===== src/rtl/shift_pkg.sv =====
// Shared definitions for the serial receive path: FSM state encoding and
// the bit-counter sizing helper.
package shift_pkg;

  typedef enum logic {
    IDLE  = 1'b0,
    SHIFT = 1'b1
  } rx_state_e;

  // Bits needed to count 0..width-1, never less than one.
  function automatic int cnt_width(input int width);
    int w;
    w = $clog2(width);
    return (w < 1) ? 1 : w;
  endfunction

endpackage


===== src/rtl/sipo_shreg.sv =====
// Right-shifting capture register: new bits enter at the MSB so that the
// first bit of an LSB-first stream lands in bit 0 once the word is full.
module sipo_shreg
  import shift_pkg::*;
#(
  parameter int WIDTH = 16
) (
  input  logic             clk,
  input  logic             rst_n,
  input  logic             clr,
  input  logic             en,
  input  logic             sin,
  output logic [WIDTH-1:0] q
);

  logic [WIDTH-1:0] sh_q;
  logic [WIDTH-1:0] sh_d;

  always_comb begin
    sh_d = sh_q;
    if (clr) begin
      sh_d = '0;
    end else if (en) begin
      sh_d = {sin, sh_q[WIDTH-1:1]};
    end
  end

  always_ff @(posedge clk or negedge rst_n) begin
    if (!rst_n) begin
      sh_q <= '0;
    end else begin
      sh_q <= sh_d;
    end
  end

  assign q = sh_q;

endmodule


===== src/rtl/sipo_rx.sv =====
// Serial-in parallel-out receiver: start arms one frame of WIDTH LSB-first
// bits, gated by enable; completed words are held until acknowledged.
module sipo_rx
  import shift_pkg::*;
#(
  parameter int WIDTH = 16
) (
  input  logic             clk,
  input  logic             rst_n,
  input  logic             start,
  input  logic             enable,
  input  logic             sin,
  output logic [WIDTH-1:0] data_o,
  output logic             valid_o,
  input  logic             ack_i,
  output logic             busy_o,
  output logic             overrun_o
);

  localparam int            CW       = cnt_width(WIDTH);
  localparam logic [CW-1:0] CNT_LAST = CW'(WIDTH - 1);

  rx_state_e        state_q, state_d;
  logic [CW-1:0]    cnt_q, cnt_d;
  logic [WIDTH-1:0] data_q, data_d;
  logic             valid_q, valid_d;
  logic             ovr_q, ovr_d;

  logic [WIDTH-1:0] sh_q;
  logic [WIDTH-1:0] word;
  logic             sh_clr;
  logic             sh_en;
  logic             done;

  sipo_shreg #(
    .WIDTH(WIDTH)
  ) u_shreg (
    .clk  (clk),
    .rst_n(rst_n),
    .clr  (sh_clr),
    .en   (sh_en),
    .sin  (sin),
    .q    (sh_q)
  );

  // The completing bit is folded in here so the word is captured on the
  // same edge that the last bit is sampled.
  assign word = {sin, sh_q[WIDTH-1:1]};

  always_comb begin
    state_d = state_q;
    cnt_d   = cnt_q;
    sh_clr  = 1'b0;
    sh_en   = 1'b0;
    done    = 1'b0;
    case (state_q)
      IDLE: begin
        if (start) begin
          state_d = SHIFT;
          cnt_d   = '0;
          sh_clr  = 1'b1;
        end
      end
      SHIFT: begin
        // A restart wins over a completing bit in the same cycle.
        if (start) begin
          cnt_d  = '0;
          sh_clr = 1'b1;
        end else if (enable) begin
          sh_en = 1'b1;
          if (cnt_q == CNT_LAST) begin
            done    = 1'b1;
            state_d = IDLE;
            cnt_d   = '0;
          end else begin
            cnt_d = cnt_q + CW'(1);
          end
        end
      end
    endcase
  end

  always_comb begin
    data_d  = data_q;
    valid_d = valid_q;
    ovr_d   = ovr_q;
    if (done) begin
      if (!valid_q || ack_i) begin
        data_d  = word;
        valid_d = 1'b1;
        if (valid_q) begin
          ovr_d = 1'b0;
        end
      end else begin
        ovr_d = 1'b1;
      end
    end else if (valid_q && ack_i) begin
      valid_d = 1'b0;
      ovr_d   = 1'b0;
    end
  end

  always_ff @(posedge clk or negedge rst_n) begin
    if (!rst_n) begin
      state_q <= IDLE;
      cnt_q   <= '0;
      data_q  <= '0;
      valid_q <= 1'b0;
      ovr_q   <= 1'b0;
    end else begin
      state_q <= state_d;
      cnt_q   <= cnt_d;
      data_q  <= data_d;
      valid_q <= valid_d;
      ovr_q   <= ovr_d;
    end
  end

  assign data_o    = data_q;
  assign valid_o   = valid_q;
  assign busy_o    = (state_q == SHIFT);
  assign overrun_o = ovr_q;

endmodule


===== config.mk =====
export PLATFORM = ihp-sg13g2
export DESIGN_NAME = sipo_rx
export DESIGN_NICKNAME = d
export VERILOG_FILES = /design/src/rtl/shift_pkg.sv /design/src/rtl/sipo_shreg.sv /design/src/rtl/sipo_rx.sv
export SDC_FILE = /design/constraint.sdc
export NUM_CORES = 1
export LEC_CHECK = 0
export ABC_AREA = 1
export BUFFER_PORTS_ARGS = -buffer_cell sg13g2_buf_2
export CORE_MARGIN = 24
export CORE_UTILIZATION = 55
export DETAILED_ROUTE_END_ITERATION = 8
export PLACE_DENSITY = 0.88
export SYNTH_ARGS = -nofsm -noshare
export SYNTH_HDL_FRONTEND = slang
export SYNTH_SLANG_ARGS = --single-unit

===== constraint.sdc =====
create_clock -name clk -period 1 [get_ports clk]
set_input_delay 0.05 -clock clk [delete_from_list [all_inputs] [get_ports clk]]
set_output_delay 0.05 -clock clk [all_outputs]
set_load 0.01 [all_outputs]

==> impl_results.md, run 1 <==
* FF+latch count, synth at 38
* Pre-antenna DRT Iters at 4
* Mapped Cells at 166
* Clock buffer depth at 2
* TritonCTS clock tree: done
* Largest net degree at the start of global routing at 9
* Unique masters post-synth at 20
* CTS sink count at 38
* Wire length per cell at 24.2 µm
* Layout Cell Area excl Fill at 3440 µm²
* Slew headroom at 91.7%
* Critical path launch point type: register
* Synthesis-to-finish area growth at 16.8%
* Routed Antenna Nets at 0
* CP arrival at 1.03 ns
* Fin Clk Skew at 0.00397 ns
* FF-to-FF End: data_o[8]
* Metal2 WL at 2910 µm
* Global-route wire length before repair at 8190 µm
* Share of post-route cells with drive strength above 1 at 27.0%
* Power density cells at 844 nW/µm²
* Critical path, cell by cell: nand2_1 > nor3_2 > nand3_1 > buf_4 > buf_2 > nand2_2 > nand2_1
* Worst R2R Start: cnt_q[1]
* Status: completed
* Die H at 121 µm
* Required time worst endpoint at 1.10 ns
* Final Hold Fails at 0
* # IOs at 25
* Clock period minus worst slack at 0.926 ns
* Routed vias at 1,283
* RD Place Congestion at 0.490
* H-tree depth at 3
* Layout Utilization at 69.4%
* Syn Nets at 172
* Syn avg cell area at 17.8 µm²
* CP max stage cell: dfrbpq_1
* Max Cap Viol at 0
* Clock root buffer: buf_4
* Area of the core at 4960 µm²
* CTS buffer count at 9
* Actual slew at the worst max-slew pin at 0.209 ns
* Critical path capture point: data_o[8]
* # port buffers at 24
* Worst setup margin at 0.0738 ns
* Critical Path End Type: register
* Remaining global-route overflow at 0
* DP Worst Slack at 0.0211 ns
* CP startpoint: cnt_q[1]
* Crit share post-route at 92.6%
* Leak at 0.118 µW
* Most common cell on crit path: nand2_1
* Ys Warns at 1
* Initial antenna violation count at 0
* Sequential fraction of the synthesis area at 63.1%
* N_taps at 0
* CP max stage delay at 0.22 ns
* Fmax at 1.08 GHz
* Layout Nets at 221
* Die area at 14,700 µm²
* Vias in the first global route at 1,291
* Die W at 121 µm
* Clk Latency, worst-skew pair at 0.22 ns
* Final setup fails at 0
* Routed vias/inst at 5.97
* Max-fanout violation count at 0
* WL Metal3 at 2040 µm
* Fin. max-slew vios at 0
* Clock transition at the registers of the reported paths at 0.04 ns
* Post-Syn Area at 2950 µm²
* IR drop worst, VDD at 3520 µV
* Initial Utilization at 59.4%
* Critical path class: register to register
* Tot GR Track Use at 5.16%
* Hold Path Class: primary input to register
* Ant diodes at 0
* Worst reg2reg setup slack at 0.07 ns
* Worst-path maximum fanout at 7
* Rows at 18
* Detail Route Metal4 WL at 241 µm
* WL final at 5190 µm
* Register-to-Register Path Depth at 7
* HPWL after DPL at 4080 µm
* Post-Place Cell Area at 3220 µm²
* Drt drc at 0
* DR iter-0 viols at 105
area by class of cell:
class                           instances  area [µm²]
Sequential cell                        38        1860
Clock buffer                            9         131
Clock inverter                          2        10.9
Fill cell                             221        1520
Timing Repair Buffer                   47         441
Inverter                               18        99.8
Multi-Input combinational cell        101         900
where the power goes:
group          internal [µW]  total, µW  switching [µW]
Combinational           41.9        124            81.8
Sequential              2100       2120            24.4
Clock                    335        657             322
worst min path at each step:
stage	from	to	slack, ns	cells past startpoint
6_report	ack_i	overrun_o	0.04	4
5_1_grt	start	busy_o	0.05	3
4_1_cts	sin	u_shreg.q[15]	0.005	3
3_5_place_dp	start	cnt_q[1]	0.21	2
3_3_place_gp	start	cnt_q[1]	0.19	2
2_1_floorplan	start	cnt_q[1]	0.11	1
cells in the final DEF, fill, tap and decap left out:
master         count
a22oi_1            1
nand4_1           16
inv_2              1
nand3_1            3
buf_2             33
buf_4             12
nor2_1             4
o21ai_1           16
inv_1             19
nor3_1             2
dfrbpq_1          38
nand2_2            9
nor3_2             1
buf_1              9
nor2b_2            1
dlygate4sd3_1      2
nand3b_1           1
a21oi_1            4
nand2b_2           1
nand2_1           42
layer usage:
layer	share of wire (%)	global-route usage (%)	vias to the layer above
Metal2	56	14.3	568
Metal4	4.6	0	0
Metal3	39	7.19	44
Metal1	-	-	671
Metal5	0	0	-
Yosys cell counts:
| library cell | n | area share, % |
|---|---|---|
| nand2b_1 | 1 | 0.31 |
| a22oi_1 | 1 | 0.37 |
| o21ai_1 | 16 | 4.9 |
| buf_8 | 1 | 0.80 |
| inv_1 | 17 | 3.1 |
| buf_2 | 4 | 1.2 |
| buf_4 | 1 | 0.49 |
| nor3_1 | 2 | 0.62 |
| nand4_1 | 16 | 5.9 |
| inv_2 | 1 | 0.25 |
| nand3b_1 | 1 | 0.43 |
| nor2_1 | 4 | 0.98 |
| nand3_1 | 3 | 0.92 |
| nor2b_1 | 1 | 0.31 |
| dfrbpq_1 | 38 | 63 |
| nand2_1 | 42 | 10 |
| nor3_2 | 1 | 0.55 |
| nand2_2 | 9 | 3.3 |
| a21oi_1 | 4 | 1.2 |
| buf_1 | 3 | 0.74 |
registers in the layout, summed over array words and instances, names as in the netlist:
register and flops:
data_o 16, u_shreg.q 15, cnt_q 4, busy_o 1, overrun_o 1, valid_o 1
critical path: cells and delay by family (launching register included):
kind                   cells  cell delay [ns]
buffers and inverters      2             0.23
and+or+nand+nor            5             0.37
DFF                        1             0.22
metrics by stage:
stage,TNS [ns],cells,total power (µW),hold slack [ns]
5_1_grt,-0.0741,215,2990,0.0507
6_report,0,215,2910,0.0424
3_5_place_dp,0,201,2260,0.207
3_3_place_gp,0,201,2250,0.194
2_1_floorplan,0,166,2210,0.109
4_1_cts,0,213,2900,0.00470
what timing repair did:
action | CTS | global route
hold buffers | 1 | 1
endpoints found under the hold margin | 1 | 1
setup buffers | 0 | 1
setup endpoints to repair | 0 | 25
gates resized for setup | 0 | 11
cell families after synthesis:
family          after synthesis  synth area share [%]
compound gates               21                  6.52
buf+inv                      27                  6.65
flops                        38                  63.1
simple gates                 80                  23.7
Note: power is estimated with default switching activity, not from simulation.
==> inputs of run 2 (changes only) <==
ABC_AREA = not set   (was 1)
==> impl_results.md, run 2 <==
* Synth top area cells: dfrbpq_1, mux2_1, nor2b_1
* Register-to-Register Path Depth at 4
* Critical Path End Type: register
* Wire length per cell at 26.5 µm
* H-tree depth at 3
* Required time worst endpoint at 1.11 ns
* Clock share of power at 25.7%
* Final setup fails at 0
* Hold_sp: sin
* CTS sink count at 38
* Top-area cell type share of the netlist area at 64.4%
* Tot GR Track Use at 4.72%
* Pre-antenna DRT Iters at 4
* Synth area leader: dfrbpq_1
* CP arrival at 1.10 ns
* Syn avg cell area at 24.9 µm²
* Fin Clk Skew at 0.00779 ns
* Clock transition at the registers of the reported paths at 0.04 ns
* Mapped Cells at 116
* Clock period minus worst slack at 0.993 ns
* Total net switching power at 409 µW
* FF-to-FF End: data_o[15]
* Placed insts at 152
* N_taps at 0
* Power density cells at 840 nW/µm²
* FF+latch count, synth at 38
* Syn Nets at 122
* Final Hold Fails at 0
* Clock buffer depth at 2
* Die W at 121 µm
* Worst reg2reg setup slack at 0.007 ns
* Routed vias/inst at 5.80
* DR iter-0 viols at 102
* RSZ-0062 raised after global routing: yes
* Total chip power at 2900 µW
* Synth cell count leaders: dfrbpq_1, mux2_1, nor2b_1, mux2_2, nor2_1
* Die H at 121 µm
* Area of the core at 4930 µm²
* # port buffers at 24
* Max-fanout violation count at 0
* Drt drc at 0
* RD Place Congestion at 0.473
* Sequential fraction of the synthesis area at 64.4%
* Global-route wire length before repair at 7170 µm
* Top FF cell, synth: dfrbpq_1
* Min-Delay Path Depth at 2
* HPWL after DPL at 3310 µm
* Fin. max-slew vios at 0
* Layout Nets at 174
* Synthesis-to-finish area growth at 19.4%
* Worst R2R Start: cnt_q[0]
* Post-Layout Cell Count at 173
* Crit share post-route at 99.3%
* Logic pwr share at 3.2%
* Most frequent cells in the layout: dfrbpq_1, buf_2, mux2_1
* TritonCTS clock tree: done
* Clock root buffer: buf_4
* Routed vias at 1,004
* Commonest non-fill, non-tap cell in the layout: dfrbpq_1
* Count leader, synth: dfrbpq_1
* Initial Utilization at 58.6%
* Remaining global-route overflow at 0
* Die area at 14,500 µm²
* Post-Place Cell Area at 3190 µm²
* Fmax at 1.01 GHz
* Rows at 18
* CTS buffer count at 9
* Unique masters post-synth at 20
* Critical path class: register to register
* Hold Path Class: primary input to register
* Status: completed
* Max Cap Viol at 0
* Slew headroom at 91.2%
* Post-Syn Area at 2890 µm²
* Worst Hold End: u_shreg.q[15]
* Initial antenna violation count at 0
* WL final at 4590 µm
* Vias in the first global route at 1,102
* Sequential share of power at 71.1%
* Ys Warns at 1
* Largest net degree at the start of global routing at 9
* IR drop worst, VDD at 6280 µV
* Ant diodes at 0
* Clk Latency, worst-skew pair at 0.22 ns
* # IOs at 25
* Actual slew at the worst max-slew pin at 0.222 ns
* Worst-path maximum fanout at 8
* Internal power at 2490 µW
* Switching share of power at 14.1%
* Max reg flops at 16
* Leak at 0.119 µW
* Routed Antenna Nets at 0
* Share of post-route cells with drive strength above 1 at 30.6%
* Critical path launch point type: register
* Layout Cell Area excl Fill at 3450 µm²
run 2: cell count changes after synthesis, moves of 3 or more:
cell     change
nand4_1     -15
inv_1       -13
mux2_2       +6
mux2_1      +25
o21ai_1     -14
nand2_1     -41
buf_2        -4
nand2_2      -9
nor2b_1     +15
nand3_1      -3
run 2: worst max path at each step:
stage,start,end
after global placement,cnt_q[1],data_o[15]
after CTS,cnt_q[1],data_o[15]
after global routing,cnt_q[0],data_o[15]
after floorplan,busy_o,data_o[10]
final,cnt_q[0],data_o[15]
after detailed placement,cnt_q[3],data_o[15]
run 2: cell families after synthesis:
| group | share of synthesized area, % |
|---|---|
| buffers and inverters | 3.07 |
| XOR/XNOR | 1.00 |
| flip-flops | 64.4 |
| AND/OR/NAND/NOR | 10.1 |
| multiplexers | 19.8 |
| AO/OA/AOI/OAI | 1.63 |
run 2: per-stage QoR:
stage | worst slack [ns] | hold slack [ns] | util [%] | setup TNS [ns]
6_report | 0.00741 | 0.0359 | 70.1 | 0
5_1_grt | -0.0260 | 0.0231 | 70.1 | -0.176
4_1_cts | 0.0000956 | 0.0318 | 68.9 | 0
3_5_place_dp | 0.00956 | 0.206 | 64.6 | 0
3_3_place_gp | 0.0460 | 0.197 | 64.6 | 0
2_1_floorplan | -0.0691 | 0.129 | - | -0.691
run 2: what timing repair did:
action                                 in CTS  in global routing
resized for setup                           0                  7
endpoints found under the hold margin       2                  0
hold buffers                                2                  0
setup endpoints to repair                   0                 15
setup buffers                               0                  4
run 2: layout make-up:
cell class / instances / area [µm²]
Sequential cell: 38 / 1870
Multi-Input combinational cell: 68 / 942
Clock inverter: 2 / 10.9
Clock buffer: 14 / 167
Inverter: 4 / 21.8
Fill cell: 203 / 1480
Timing Repair Buffer: 47 / 445
run 2: layer usage:
layer,global-route usage (%),wire (µm),vias to the layer above
Metal2,12.3,2620,462
Metal3,7.20,1930,12
Metal4,0,43,0
Metal1,-,-,530
Metal5,0,0,-
run 2: worst max-delay path: stages, from the launching register on:
cell and delay, ns:
dfrbpq_2 0.19, nand4_1 0.16, nor3_2 0.20, buf_8 0.14, mux2_2 0.18
run 2: power by group through the flow:
stage          logic, µW  registers, µW  clock network (µW)
2_1_floorplan       41.8           2090                   0
3_3_place_gp        81.3           2090                   0
3_5_place_dp        85.0           2090                   0
4_1_cts             91.0           2060                 756
5_1_grt              102           2060                 823
6_report            93.8           2060                 745
